`config.mk`:
```
export PLATFORM = ihp-sg13g2
export DESIGN_NAME = vga_scan_timing
export DESIGN_NICKNAME = d
export VERILOG_FILES = /design/src/rtl/vga_timing_pkg.sv /design/src/rtl/vga_pixel_delay.sv /design/src/rtl/vga_scan_timing.sv
export SDC_FILE = /design/constraint.sdc
export NUM_CORES = 1
export LEC_CHECK = 0
export ABC_CLOCK_PERIOD_IN_PS = 2100
export BUFFER_PORTS_ARGS = -buffer_cell sg13g2_buf_4
export CAP_MARGIN = 20
export CORE_MARGIN = 35
export CORE_UTILIZATION = 40
export DETAILED_ROUTE_END_ITERATION = 8
export PLACE_DENSITY = 0.65
export SLEW_MARGIN = 10
export SYNTH_ARGS = -nofsm -noshare
export SYNTH_HDL_FRONTEND = slang
export SYNTH_SLANG_ARGS = --single-unit
export TNS_END_PERCENT = 10
```
`constraint.sdc`:
```
create_clock -name clk -period 2.1 [get_ports clk]
set_input_delay 0.315 -clock clk [delete_from_list [all_inputs] [get_ports clk]]
set_output_delay 0.315 -clock clk [all_outputs]
set_load 0.01 [all_outputs]
```
`src/rtl/vga_timing_pkg.sv`:
```
// vga_timing_pkg: default 640x480@60 timing constants, sync windows and pixel pipeline types
package vga_timing_pkg;

    localparam int H_ACTIVE_DEF = 640;
    localparam int H_FP_DEF     = 16;
    localparam int H_SYNC_DEF   = 96;
    localparam int H_BP_DEF     = 48;
    localparam int V_ACTIVE_DEF = 480;
    localparam int V_FP_DEF     = 10;
    localparam int V_SYNC_DEF   = 2;
    localparam int V_BP_DEF     = 33;

    localparam int H_TOTAL_DEF  = H_ACTIVE_DEF + H_FP_DEF + H_SYNC_DEF + H_BP_DEF;
    localparam int V_TOTAL_DEF  = V_ACTIVE_DEF + V_FP_DEF + V_SYNC_DEF + V_BP_DEF;

    localparam int HS_START_DEF = H_ACTIVE_DEF + H_FP_DEF;
    localparam int HS_END_DEF   = HS_START_DEF + H_SYNC_DEF;
    localparam int VS_START_DEF = V_ACTIVE_DEF + V_FP_DEF;
    localparam int VS_END_DEF   = VS_START_DEF + V_SYNC_DEF;

    typedef struct packed {
        logic [7:0] r;
        logic [7:0] g;
        logic [7:0] b;
    } rgb_t;

    // One pixel's worth of pin state, carried through the delay pipeline together
    typedef struct packed {
        rgb_t rgb;
        logic hs;
        logic vs;
        logic active;
    } pix_t;

    // Half-open window test [lo, hi) on a 10-bit scan counter
    function automatic logic in_window(input logic [9:0] v, input int lo, input int hi);
        return (int'(v) >= lo) && (int'(v) < hi);
    endfunction

endpackage

```
`src/rtl/vga_pixel_delay.sv`:
```
// vga_pixel_delay: tick-enabled DEPTH-stage shift register with an async reset value
module vga_pixel_delay #(
    parameter int             W       = 3,
    parameter int             DEPTH   = 1,
    parameter logic [W-1:0]   RST_VAL = '0
) (
    input  logic         clk,
    input  logic         rst_n,
    input  logic         en,
    input  logic [W-1:0] d,
    output logic [W-1:0] q
);

    logic [W-1:0] stage [DEPTH];

    for (genvar i = 0; i < DEPTH; i++) begin : g_stage
        if (i == 0) begin : g_first
            // First stage samples the raw pixel state on each tick
            always_ff @(posedge clk or negedge rst_n)
                if (!rst_n)
                    stage[i] <= RST_VAL;
                else if (en)
                    stage[i] <= d;
        end else begin : g_rest
            // Later stages shift the previous stage along on each tick
            always_ff @(posedge clk or negedge rst_n)
                if (!rst_n)
                    stage[i] <= RST_VAL;
                else if (en)
                    stage[i] <= stage[i-1];
        end
    end

    assign q = stage[DEPTH-1];

endmodule

```
`src/rtl/vga_scan_timing.sv`:
```
// vga_scan_timing: VGA scan counters, coordinate issue and pin-aligned colour/sync output
module vga_scan_timing
    import vga_timing_pkg::*;
#(
    parameter int CLK_DIV  = 2,
    parameter int H_ACTIVE = H_ACTIVE_DEF,
    parameter int H_FP     = H_FP_DEF,
    parameter int H_SYNC   = H_SYNC_DEF,
    parameter int H_BP     = H_BP_DEF,
    parameter int V_ACTIVE = V_ACTIVE_DEF,
    parameter int V_FP     = V_FP_DEF,
    parameter int V_SYNC   = V_SYNC_DEF,
    parameter int V_BP     = V_BP_DEF,
    parameter int PIPE_DLY = 1
) (
    input  logic        clk,
    input  logic        rst_n,
    output logic [9:0]  xPixel,
    output logic [8:0]  yPixel,
    input  logic [7:0]  VGAr_in,
    input  logic [7:0]  VGAg_in,
    input  logic [7:0]  VGAb_in,
    output logic [7:0]  VGA_R,
    output logic [7:0]  VGA_G,
    output logic [7:0]  VGA_B,
    output logic        VGA_HS,
    output logic        VGA_VS,
    output logic        VGA_BLANK_N,
    output logic        VGA_SYNC_N,
    output logic        VGA_CLK,
    output logic        frame_start,
    output logic [15:0] frame_count
);

    localparam int H_TOTAL  = H_ACTIVE + H_FP + H_SYNC + H_BP;
    localparam int V_TOTAL  = V_ACTIVE + V_FP + V_SYNC + V_BP;
    localparam int HS_START = H_ACTIVE + H_FP;
    localparam int HS_END   = HS_START + H_SYNC;
    localparam int VS_START = V_ACTIVE + V_FP;
    localparam int VS_END   = VS_START + V_SYNC;
    localparam int DW       = $clog2(CLK_DIV);

    localparam logic [DW-1:0] DIV_LAST = DW'(CLK_DIV - 1);
    localparam logic [DW-1:0] DIV_HALF = DW'(CLK_DIV / 2);
    localparam logic [9:0]    H_LAST   = 10'(H_TOTAL - 1);
    localparam logic [9:0]    V_LAST   = 10'(V_TOTAL - 1);
    localparam pix_t          PIX_IDLE = '{rgb: '0, hs: 1'b1, vs: 1'b1, active: 1'b0};

    logic [DW-1:0] div;
    logic [9:0]    hcount;
    logic [9:0]    vcount;
    logic          pix_tick;
    logic          h_wrap;
    logic          v_wrap;
    logic          frame_wrap;
    logic          active;
    rgb_t          rgb_in;
    pix_t          pix_raw;
    pix_t          pix_out;

    assign pix_tick   = div == DIV_LAST;
    assign h_wrap     = hcount == H_LAST;
    assign v_wrap     = vcount == V_LAST;
    assign frame_wrap = pix_tick && h_wrap && v_wrap;
    assign active     = (hcount < 10'(H_ACTIVE)) && (vcount < 10'(V_ACTIVE));

    // System-clock divider producing one pixel tick every CLK_DIV clocks
    always_ff @(posedge clk or negedge rst_n)
        if (!rst_n)
            div <= '0;
        else
            div <= pix_tick ? '0 : div + 1'b1;

    // Horizontal and vertical scan counters, both advancing on pixel ticks
    always_ff @(posedge clk or negedge rst_n)
        if (!rst_n) begin
            hcount <= '0;
            vcount <= '0;
        end else if (pix_tick) begin
            hcount <= h_wrap ? '0 : hcount + 10'd1;
            if (h_wrap)
                vcount <= v_wrap ? '0 : vcount + 10'd1;
        end

    // Frame housekeeping: pulse and count on every return to (0,0)
    always_ff @(posedge clk or negedge rst_n)
        if (!rst_n) begin
            frame_start <= 1'b0;
            frame_count <= '0;
        end else begin
            frame_start <= frame_wrap;
            frame_count <= frame_count + 16'(frame_wrap);
        end

    // Raw pin state for the current coordinate; the controller's colour is gated
    // at entry so blanked pixels travel down the pipe as black
    always_comb begin
        rgb_in         = '{r: VGAr_in, g: VGAg_in, b: VGAb_in};
        pix_raw.rgb    = active ? rgb_in : '0;
        pix_raw.hs     = !in_window(hcount, HS_START, HS_END);
        pix_raw.vs     = !in_window(vcount, VS_START, VS_END);
        pix_raw.active = active;
    end

    vga_pixel_delay #(
        .W       ($bits(pix_t)),
        .DEPTH   (PIPE_DLY),
        .RST_VAL (PIX_IDLE)
    ) u_delay (
        .clk   (clk),
        .rst_n (rst_n),
        .en    (pix_tick),
        .d     (pix_raw),
        .q     (pix_out)
    );

    assign xPixel      = active ? hcount : '0;
    assign yPixel      = active ? vcount[8:0] : '0;
    assign VGA_R       = pix_out.rgb.r;
    assign VGA_G       = pix_out.rgb.g;
    assign VGA_B       = pix_out.rgb.b;
    assign VGA_HS      = pix_out.hs;
    assign VGA_VS      = pix_out.vs;
    assign VGA_BLANK_N = pix_out.active;
    assign VGA_SYNC_N  = 1'b0;
    assign VGA_CLK     = div >= DIV_HALF;

endmodule

```
`ihp-sg13g2_excerpts/config.mk`:
```
# Some lines of ihp-sg13g2/config.mk
# A value set with ?= is a default, which the design's own settings replace.
export DONT_USE_CELLS += \
sg13g2_lgcp_1 \
sg13g2_sighold \
sg13g2_slgcp_1 \
sg13g2_dfrbp_2
export MIN_ROUTING_LAYER    ?= Metal2
export MAX_ROUTING_LAYER    ?= Metal5
```
`ihp-sg13g2_excerpts/tech.lef`:
```
# Some lines of ihp-sg13g2/lef/sg13g2_tech.lef
LAYER Metal2
  TYPE ROUTING ;
  DIRECTION VERTICAL ;
  PITCH 0.48 ;
  WIDTH 0.20 ;
END Metal2
LAYER Metal3
  TYPE ROUTING ;
  DIRECTION HORIZONTAL ;
  PITCH 0.42 ;
  WIDTH 0.20 ;
END Metal3
LAYER Metal4
  TYPE ROUTING ;
  DIRECTION VERTICAL ;
  PITCH 0.48 ;
  WIDTH 0.20 ;
END Metal4
LAYER Metal5
  TYPE ROUTING ;
  DIRECTION HORIZONTAL ;
  PITCH 0.42 ;
  WIDTH 0.20 ;
END Metal5
# Some lines of ihp-sg13g2/lef/sg13g2_stdcell.lef
SITE CoreSite
  CLASS CORE ;
  SIZE 0.48 BY 3.78 ;
END CoreSite
```
`ihp-sg13g2_excerpts/setRC.tcl`:
```
# Some lines of ihp-sg13g2/setRC.tcl
# kohm/um and pF/um, for estimates until the routed wires are extracted.
set_layer_rc -layer Metal2 -resistance 2.53519E-03 -capacitance 1.69121E-04
set_layer_rc -layer Metal3 -resistance 1.54329E-03 -capacitance 1.82832E-04
set_layer_rc -layer Metal4 -resistance 6.31424E-04 -capacitance 1.66454E-04
set_layer_rc -layer Metal5 -resistance 6.84051E-04 -capacitance 8.57431E-05
set_wire_rc -signal -resistance 2.07259E-03 -capacitance 1.73072E-04
set_wire_rc -clock -resistance 2.48603E-03 -capacitance 1.44812E-04
```
`ihp-sg13g2_excerpts/cells.lib`:
```
/* Excerpt of the cell library that the flow read, with its values unchanged. Cells: for some kinds
   of gate, the type with the most instances after synthesis. It also covers part of the worst setup
   path after layout. Delay tables are given for some arcs of that path, cut to the rows and columns
   near its slews and loads. Everything else is left out. */
/* ihp-sg13g2/lib/sg13g2_stdcell_typ_1p20V_25C.lib */
library (sg13g2_stdcell_typ_1p20V_25C) {
  delay_model : table_lookup;
  capacitive_load_unit (1,pf);
  leakage_power_unit : "1pW";
  time_unit : "1ns";
  voltage_unit : "1V";
  input_threshold_pct_fall : 50;
  input_threshold_pct_rise : 50;
  nom_temperature : 25;
  nom_voltage : 1.2;
  output_threshold_pct_fall : 50;
  output_threshold_pct_rise : 50;
  slew_lower_threshold_pct_fall : 20;
  slew_lower_threshold_pct_rise : 20;
  slew_upper_threshold_pct_fall : 80;
  slew_upper_threshold_pct_rise : 80;
  operating_conditions (sg13g2_stdcell_typ_1p20V_25C) {
    process : 1;
    temperature : 25;
    voltage : 1.2;
  }
  lu_table_template (TIMING_DELAY_7x7ds1) {
    variable_1 : input_net_transition;
    variable_2 : total_output_net_capacitance;
  }
  cell (sg13g2_and2_1) {
    area : 9.072;
    pin (X) {
      direction : "output";
      function : "(A*B)";
      timing () {
        related_pin : "B";
        timing_sense : positive_unate;
        timing_type : combinational;
        cell_rise (TIMING_DELAY_7x7ds1) {
          index_1 ("0.0186, 0.0966, 0.174, 0.3294");
          index_2 ("0.001, 0.0234");
          values ( \
            "0.0708644, 0.139707", \
            "0.101782, 0.171414", \
            "0.12286, 0.19369", \
            "0.153264, 0.226618" \
          );
        }
      }
    }
    pin (A) {
      direction : "input";
      capacitance : 0.00254256;
    }
    pin (B) {
      direction : "input";
      capacitance : 0.00253612;
    }
  }
  cell (sg13g2_and3_1) {
    area : 12.7008;
    pin (X) {
      direction : "output";
      function : "(A*B*C)";
      timing () {
        related_pin : "C";
        timing_sense : positive_unate;
        timing_type : combinational;
        cell_rise (TIMING_DELAY_7x7ds1) {
          index_1 ("0.0186, 0.0966");
          index_2 ("0.0234, 0.039, 0.0648, 0.108");
          values ( \
            "0.178324, 0.22243, 0.294124, 0.413739", \
            "0.208011, 0.252019, 0.323793, 0.443281" \
          );
        }
      }
    }
    pin (A) {
      direction : "input";
      capacitance : 0.00253572;
    }
    pin (B) {
      direction : "input";
      capacitance : 0.00251441;
    }
    pin (C) {
      direction : "input";
      capacitance : 0.00252248;
    }
  }
  cell (sg13g2_buf_1) {
    area : 7.2576;
    pin (X) {
      direction : "output";
      function : "A";
      timing () {
        related_pin : "A";
        timing_sense : positive_unate;
        timing_type : combinational;
        cell_rise (TIMING_DELAY_7x7ds1) {
          index_1 ("0.0966, 0.174");
          index_2 ("0.001, 0.0234, 0.039, 0.0648");
          values ( \
            "0.0829743, 0.149228, 0.192875, 0.26469", \
            "0.103788, 0.170779, 0.214343, 0.286279" \
          );
        }
      }
    }
    pin (A) {
      direction : "input";
      capacitance : 0.00226339;
    }
  }
  cell (sg13g2_buf_4) {
    area : 14.5152;
    pin (X) {
      direction : "output";
      function : "A";
      timing () {
        related_pin : "A";
        timing_sense : positive_unate;
        timing_type : combinational;
        cell_rise (TIMING_DELAY_7x7ds1) {
          index_1 ("0.0186, 0.0966, 0.174");
          index_2 ("0.001, 0.0936");
          values ( \
            "0.0708627, 0.146472", \
            "0.112562, 0.189354", \
            "0.142069, 0.221334" \
          );
        }
      }
    }
    pin (A) {
      direction : "input";
      capacitance : 0.00370215;
    }
  }
  cell (sg13g2_dfrbpq_1) {
    area : 48.9888;
    cell_leakage_power : 510.516;
    pin (Q) {
      direction : "output";
      function : "IQ";
      timing () {
        related_pin : "CLK";
        timing_sense : non_unate;
        timing_type : rising_edge;
        cell_fall (TIMING_DELAY_7x7ds1) {
          index_1 ("0.0186, 0.0966");
          index_2 ("0.001, 0.0234, 0.039");
          values ( \
            "0.154285, 0.209118, 0.243731", \
            "0.191894, 0.246853, 0.281603" \
          );
        }
      }
    }
    pin (CLK) {
      direction : "input";
      capacitance : 0.00276968;
    }
    pin (D) {
      direction : "input";
      capacitance : 0.00141962;
    }
    pin (RESET_B) {
      direction : "input";
      capacitance : 0.00508666;
    }
    ff (IQ,IQN) {
      clear : "RESET_B'";
      clocked_on : "CLK";
      next_state : "D";
    }
  }
  cell (sg13g2_inv_1) {
    area : 5.4432;
    cell_leakage_power : 63.0032;
    pin (Y) {
      direction : "output";
      function : "!(A)";
    }
    pin (A) {
      direction : "input";
      capacitance : 0.00286745;
    }
  }
  cell (sg13g2_nand3_1) {
    area : 9.072;
    cell_leakage_power : 87.1848;
    pin (Y) {
      direction : "output";
      function : "!(A*B*C)";
    }
    pin (A) {
      direction : "input";
      capacitance : 0.00287977;
    }
    pin (B) {
      direction : "input";
      capacitance : 0.00300949;
    }
    pin (C) {
      direction : "input";
      capacitance : 0.00297917;
    }
  }
  cell (sg13g2_o21ai_1) {
    area : 9.072;
    cell_leakage_power : 126.64;
    pin (Y) {
      direction : "output";
      function : "!((A1+A2)*B1)";
      timing () {
        related_pin : "A1";
        timing_sense : negative_unate;
        timing_type : combinational;
        cell_rise (TIMING_DELAY_7x7ds1) {
          index_1 ("0.0966, 0.174");
          index_2 ("0.001, 0.0234, 0.039");
          values ( \
            "0.0953483, 0.256032, 0.363672", \
            "0.113884, 0.283765, 0.391799" \
          );
        }
      }
    }
    pin (A1) {
      direction : "input";
      capacitance : 0.00337155;
    }
    pin (A2) {
      direction : "input";
      capacitance : 0.0033406;
    }
    pin (B1) {
      direction : "input";
      capacitance : 0.00320963;
    }
  }
}
```
* Yosys cells after proc, flatten, opt, wreduce, memory -nomap -nowiden
Index checks and enable logic that the tools add are counted.
** Storage, ports and cells
- Output and inout bits :: 65
- Flip-flop bits (word level) :: 65
- Input bits :: 26
- Logic and storage cells :: 33
** Cells by class
- Equality and inequality tests :: 2
- Magnitude comparators :: 7
- Add/sub/neg operators :: 4
- Reduce and logical (&&, ||, !) cells :: 8
- Multiplexer cells :: 6
** Operators with widths (count)
- 10-bit 2-to-1 mux :: 3
- 24-bit 2-to-1 mux :: 1
- 10-bit by 1-bit adder with 10-bit output, second input constant :: 2
- 10-bit equality test, second input constant :: 2
- 10-bit less-than comparator, second input constant :: 2
- 10-bit by 9-bit less-than comparator with 1-bit output, second input constant :: 2
- 16-bit by 1-bit adder with 16-bit output :: 1
- 10-bit greater-or-equal comparator, second input constant :: 1
- 10-bit by 9-bit greater-or-equal comparator with 1-bit output, second input constant :: 1
- 9-bit 2-to-1 mux :: 1
- 1-bit logical AND :: 5
- 1-bit logical NOT :: 2
- 2-bit AND reduction :: 1
- 1-bit adder, second input constant :: 1
- 1-bit greater-or-equal comparator, second input constant :: 1
- 1-bit 2-to-1 mux :: 1

* Depth between registers and ports, before layout
- Depth in word-level cells :: 4
- Gate-level depth with buffers :: 7
- Gate-level depth less buffers :: 5

* Modules after synthesis
Synthesis repeated with hierarchy kept, for this count alone.
** Unflattened totals
- Cells, all modules :: 282
- Area, all modules :: 5708.1 um2
** By module, submodules not included
- vga_scan_timing :: sequential area each 1861.6 um2, times used 1, area each 3757.6 um2, cells each 221
- vga_pixel_delay :: sequential area each 1322.7 um2, times used 1, area each 1950.5 um2, cells each 61

* Worst setup path after synthesis
Ideal clock, no wire load.
- Path kind :: reg-to-reg
- Start point :: register hcount[4]
- End point :: register frame_count[10]
- Period minus slack after synthesis :: 1.305 ns
- Stages on the path, launching flop included :: 7
- Library setup time :: 0.123 ns
- Setup slack :: 0.795 ns
- Required time :: 1.977 ns
- Path buffers :: 1
- Data arrival time :: 1.182 ns
- Cell sequence :: dfrbpq_1 > nand2b_1 > nor4_2 > and4_2 > buf_8 > nand4_1 > xnor2_1
** On the way
- Longest elaborated chain between the ends :: 4
** Ends and longest elaborated chain
- from (decl) :: RTL line vga_scan_timing.sv:50 : logic [9:0] hcount;
- from (signal assigned) :: RTL line vga_scan_timing.sv:80 : hcount <= h_wrap ? '0 : hcount + 10'd1;
- 10-bit equality test :: RTL line vga_scan_timing.sv:62 : assign h_wrap = hcount == H_LAST;
- 1-bit logical AND (2 in series) :: RTL line vga_scan_timing.sv:64 : assign frame_wrap = pix_tick && h_wrap && v_wrap;
- 16-bit by 1-bit adder with 16-bit output :: RTL line vga_scan_timing.sv:92 : frame_count <= frame_count + 16'(frame_wrap);
- to (signal assigned) :: RTL line vga_scan_timing.sv:92
- to (decl) :: RTL line vga_scan_timing.sv:32 : output logic [15:0] frame_count
No other way between the ends.
A chain may end at the register's enable or synchronous reset.

* Worst setup path after layout
- Start point :: register hcount[8]
- End point :: output xPixel[2]
** On the way
- Longest elaborated chain between the ends :: 3
** Ends and longest elaborated chain
- 10-bit less-than comparator :: RTL line vga_scan_timing.sv:65 : assign active = (hcount < 10'(H_ACTIVE)) && (vcount < 10'(V_ACTIVE));
- 1-bit logical AND :: RTL line vga_scan_timing.sv:65
- 10-bit 2-to-1 mux :: RTL line vga_scan_timing.sv:117 : assign xPixel = active ? hcount : '0;
- to (decl) :: RTL line vga_scan_timing.sv:18 : output logic [9:0] xPixel,
No other way between the ends.

* Cells and area after synthesis, for the excerpt's cell types
** Instances and area
- dfrbpq_1 :: count 65, area of all instances 3184.3 um2
- nand3_1 :: count 34, area of all instances 308.4 um2
- inv_1 :: count 34, area of all instances 185.1 um2
- o21ai_1 :: count 32, area of all instances 290.3 um2
- and2_1 :: count 26, area of all instances 235.9 um2
- buf_1 :: count 15, area of all instances 108.9 um2
- and3_1 :: count 4, area of all instances 50.8 um2
- other types (18) :: count 90, area of all instances 1056.0 um2
- total :: count 300, area of all instances 5419.6 um2

* Worst setup path after layout, arc by arc
Extracted parasitics: loads include the wires, and delays are computed at the effective capacitance, not at the whole load.
** Launch
- Path kind :: reg-to-output
- Clock arrival at the launching flip-flop :: 0.3289 ns
** Arc by arc
- dfrbpq_1 :: pins CLK->Q, edge in and out rise->fall, input wire delay 0.0000 ns, slew at the input 0.0321 ns, fanout 8, load capacitance 0.0331 pF, cell delay 0.2370 ns
- o21ai_1 :: pins A1->Y, edge in and out fall->rise, input wire delay 0.0004 ns, slew at the input 0.1069 ns, fanout 1, load capacitance 0.0051 pF, cell delay 0.1275 ns
- and3_1 :: pins C->X, edge in and out rise->rise, input wire delay 0.0001 ns, slew at the input 0.0925 ns, fanout 8, load capacitance 0.0391 pF, cell delay 0.2504 ns
- buf_1 :: pins A->X, edge in and out rise->rise, input wire delay 0.0004 ns, slew at the input 0.1672 ns, fanout 7, load capacitance 0.0283 pF, cell delay 0.1825 ns
- and2_1 :: pins B->X, edge in and out rise->rise, input wire delay 0.0003 ns, slew at the input 0.1219 ns, fanout 1, load capacitance 0.0076 pF, cell delay 0.1294 ns
- buf_4 :: pins A->X, edge in and out rise->rise, input wire delay 0.0001 ns, slew at the input 0.0447 ns, fanout 1, load capacitance 0.0138 pF, cell delay 0.0952 ns
** At the end point
- Data arrival time :: 1.3525 ns
- Required time :: 1.7850 ns
- Setup slack :: 0.4325 ns

==> results.sh <==
export IMPL_outcome="complete, but fails checks"
export IMPL_violations="max-fanout violations"
export IMPL_grt_pass1_wl_um=17340
export IMPL_whs_endpoint="u_delay.q[26]$_DFFE_PN0P_"
export IMPL_start_util_pct=41.14
export IMPL_pre_cts_ws_ns=0.6002
export IMPL_grt_setup_unrepaired="false"
export IMPL_r2r_slack_ns=0.60
export IMPL_coreArea_um2=13170
export IMPL_critPathTopFamily="simple AND/OR/NAND/NOR gates"
export IMPL_fmax_mhz=599.7
export IMPL_tap_cells=0
export IMPL_final_setup_tns_ns=0
export IMPL_synth_area_leaders="dfrbpq_1 59%, xnor2_1 6.7%, nand3_1 5.7%, o21ai_1 5.4%, and2_1 4.4%"
export IMPL_p_leak_uw=0.4190
export IMPL_rr_startpoint="div$_DFF_PN0_"
export IMPL_n_fill_cell=745
export IMPL_post_cts_repair_setup_buffers=0
export IMPL_cts_sinks=65
export IMPL_r2r_end="frame_count[10]$_DFF_PN0_"
export IMPL_globalplace_congestion=0.5359
export IMPL_wl_per_cell_um=27.47
export IMPL_num_nets_final=447
export IMPL_finalClockSkew_ns=0.002586
export IMPL_ys_warn_count=1
export IMPL_syn_avg_cell_area_um2=18.07
export IMPL_num_vias=2371
export IMPL_worstSetupPathType="reg2out"
export IMPL_syn_to_final_growth_pct=33.85
export IMPL_synth_seq_cells=65
export IMPL_grt_pass1_vias=2426
export IMPL_slowest_delay_ns=0.25
export IMPL_hold_path_class="in2reg"
export IMPL_wl_um=11920
export IMPL_io_buffers=89
export IMPL_track_usage_pct=4.604
export IMPL_chipWidth_um=186.4
export IMPL_via_per_inst=5.463
export IMPL_grt_max_degree=17
export IMPL_hold_violations=0
export IMPL_setup_viol_count_final=0
export IMPL_cts_made_buffers=17
export IMPL_overflow=0
export IMPL_first_pass_iters=4
export IMPL_power_density_nw_per_um2=377.3
export IMPL_synth_top_cell_by_area="dfrbpq_1"
export IMPL_drc=0
export IMPL_antenna_left=0
export IMPL_reg2reg_depth=6
export IMPL_syn_area_um2=5420
export IMPL_cts_max_level=4
export IMPL_synth_top_cell_area_share_pct=58.75
export IMPL_holdBufCountCts=0
export IMPL_synth_cell_types=25
export IMPL_syn_num_nets=326
export IMPL_drv_cap=0
export IMPL_arrival_ns=1.35
export IMPL_min_delay_start="VGAr_in[7]"
export IMPL_slew_viol_final=0
export IMPL_min_period_ns=1.668
export IMPL_postSynthCellCount=300
export IMPL_min_path_cells=3
export IMPL_drive_gt1_share_pct=25.12
export IMPL_endpoint_kind="primary output"
export IMPL_worst_slew_pin_slew_ns=0.2708
export IMPL_cts_root_buf="buf_4"
export IMPL_drv_fanout=1
export IMPL_first_iter_violations=102
export IMPL_n_antenna_cell=0
export IMPL_dp_hpwl_um=9756
export IMPL_setup_ws_ns=0.4325
export IMPL_cts_resized=0
export IMPL_dieArea_um2=34750
export IMPL_whs_ns=0.1499
export IMPL_relSlewSlack_pct=89.20
export IMPL_cts_buffer_depth=2
export IMPL_dieHeight_um=186.4
export IMPL_cp_slowest_cell="and3_1"
export IMPL_rows=30
export IMPL_clk_latency_ns=0.33
export IMPL_ios=91
export IMPL_worstSetupStartpointType="flip-flop"
export IMPL_cts_tree="built"
export IMPL_antenna_found_initial=0
export IMPL_crit_chain="o21ai_1 > and3_1 > buf_1 > and2_1 > buf_4"
export IMPL_path_buf_inv=2
export IMPL_clk_pin_slew_ns=0.03
export IMPL_cp_max_fo=8
export IMPL_finalCritPeriodShare_pct=79.40
export IMPL_peakVddDrop_mv=6.995
export IMPL_seq_area_frac_synth_pct=58.75
export IMPL_cp_data_required_time_ns=1.78
-- metrics by stage --
step | util (%) | std cells | total power (µW) | area (µm²)
2_1_floorplan | - | 300 | 1713 | 5420
3_3_place_gp | 51.47 | 402 | 1793 | 6780
3_5_place_dp | 51.47 | 402 | 1795 | 6780
4_1_cts | 55.07 | 434 | 2763 | 7254
5_1_grt | 55.07 | 434 | 2817 | 7254
6_report | 55.07 | 434 | 2737 | 7254
-- layout by cell type, fill, tap and decap left out, drive strengths merged, types with 3 or more instances in the layout --
cell type  Yosys  layout
a21oi          3       3
and2          26      26
and3           4       4
and4           4       4
buf           17     136
dfrbpq        65      65
inv           34      49
nand2         16      16
nand2b         3       3
nand3         34      34
nand4         12      12
nor2           5       5
nor3           4       4
nor4           5       5
o21ai         32      32
xnor2         25      25
xor2           6       6
-- cell usage after synthesis --
| cell | n |
|---|---|
| dfrbpq_1 | 65 |
| inv_1 | 34 |
| nand3_1 | 34 |
| o21ai_1 | 32 |
| and2_1 | 26 |
| xnor2_1 | 25 |
| nand2_1 | 16 |
| buf_1 | 15 |
| nand4_1 | 12 |
| xor2_1 | 6 |
| nor2_1 | 5 |
| and3_1 | 4 |
| nor3_1 | 4 |
| nor4_1 | 4 |
| a21oi_1 | 3 |
| and4_1 | 3 |
| nand2b_1 | 3 |
| buf_8 | 2 |
| a21o_1 | 1 |
| and4_2 | 1 |
| mux2_1 | 1 |
| nor4_2 | 1 |
| or2_1 | 1 |
| or3_1 | 1 |
| tielo | 1 |
-- registers in the layout (all words and copies together), names as in the netlist --
register / count
hcount: 10
div: 1
frame_start: 1
frame_count: 16
u_delay.q: 27
vcount: 10
-- routing by layer --
metal	wire, µm	vias to the layer above	part of all wire, %	track usage [%]
Metal1	-	1298	-	-
Metal2	6735	1041	56	11.78
Metal3	5079	32	43	7.125
Metal4	108	0	0.91	0
Metal5	0	-	0	0
-- power by group --
| part | total (µW) | internal [µW] | switching, µW |
|---|---|---|---|
| logic | 99.1 | 54.4 | 44.7 |
| registers | 1680 | 1670 | 7.85 |
| clock network | 960 | 595 | 365 |
| total | 2740 | 2320 | 418 |
-- worst min-delay path: stages --
cell,delay [ns]
buf_4,0.06
nand3_1,0.04
o21ai_1,0.04
-- layout make-up --
cell class	instances	area (µm²)	share of cell area (%)
multi-input combinational	183	1887	26.01
inverter	34	185.1	2.551
tie	1	7.258	0.1001
clock buffer	17	391.9	5.403
timing repair buffer	119	1517	20.91
clock inverter	15	81.65	1.126
sequential	65	3184	43.90
-- cell families after synthesis --
family / Yosys count / synth area share (%)
and+or+nand+nor: 115 / 20.09
DFF: 65 / 58.75
buffers and inverters: 51 / 6.294
AOI/OAI and AO/OA: 36 / 6.093
xor gates and xnor gates: 31 / 8.303
muxes: 1 / 0.3348
other: 1 / 0.1339
-- worst max path at each step --
stage	startpoint	to	slack (ns)	depth (start not counted)
floorplan	hcount[4]$_DFFE_PN0P_	frame_count[10]$_DFF_PN0_	0.80	6
global placement	hcount[8]$_DFFE_PN0P_	u_delay.q[15]$_DFFE_PN0P_	0.60	7
detailed placement	hcount[8]$_DFFE_PN0P_	u_delay.q[9]$_DFFE_PN0P_	0.60	7
CTS	hcount[8]$_DFFE_PN0P_	xPixel[2]	0.40	5
global route	hcount[8]$_DFFE_PN0P_	xPixel[2]	0.32	5
finish	hcount[8]$_DFFE_PN0P_	xPixel[2]	0.43	5
(Power assumes the default switching activity.)
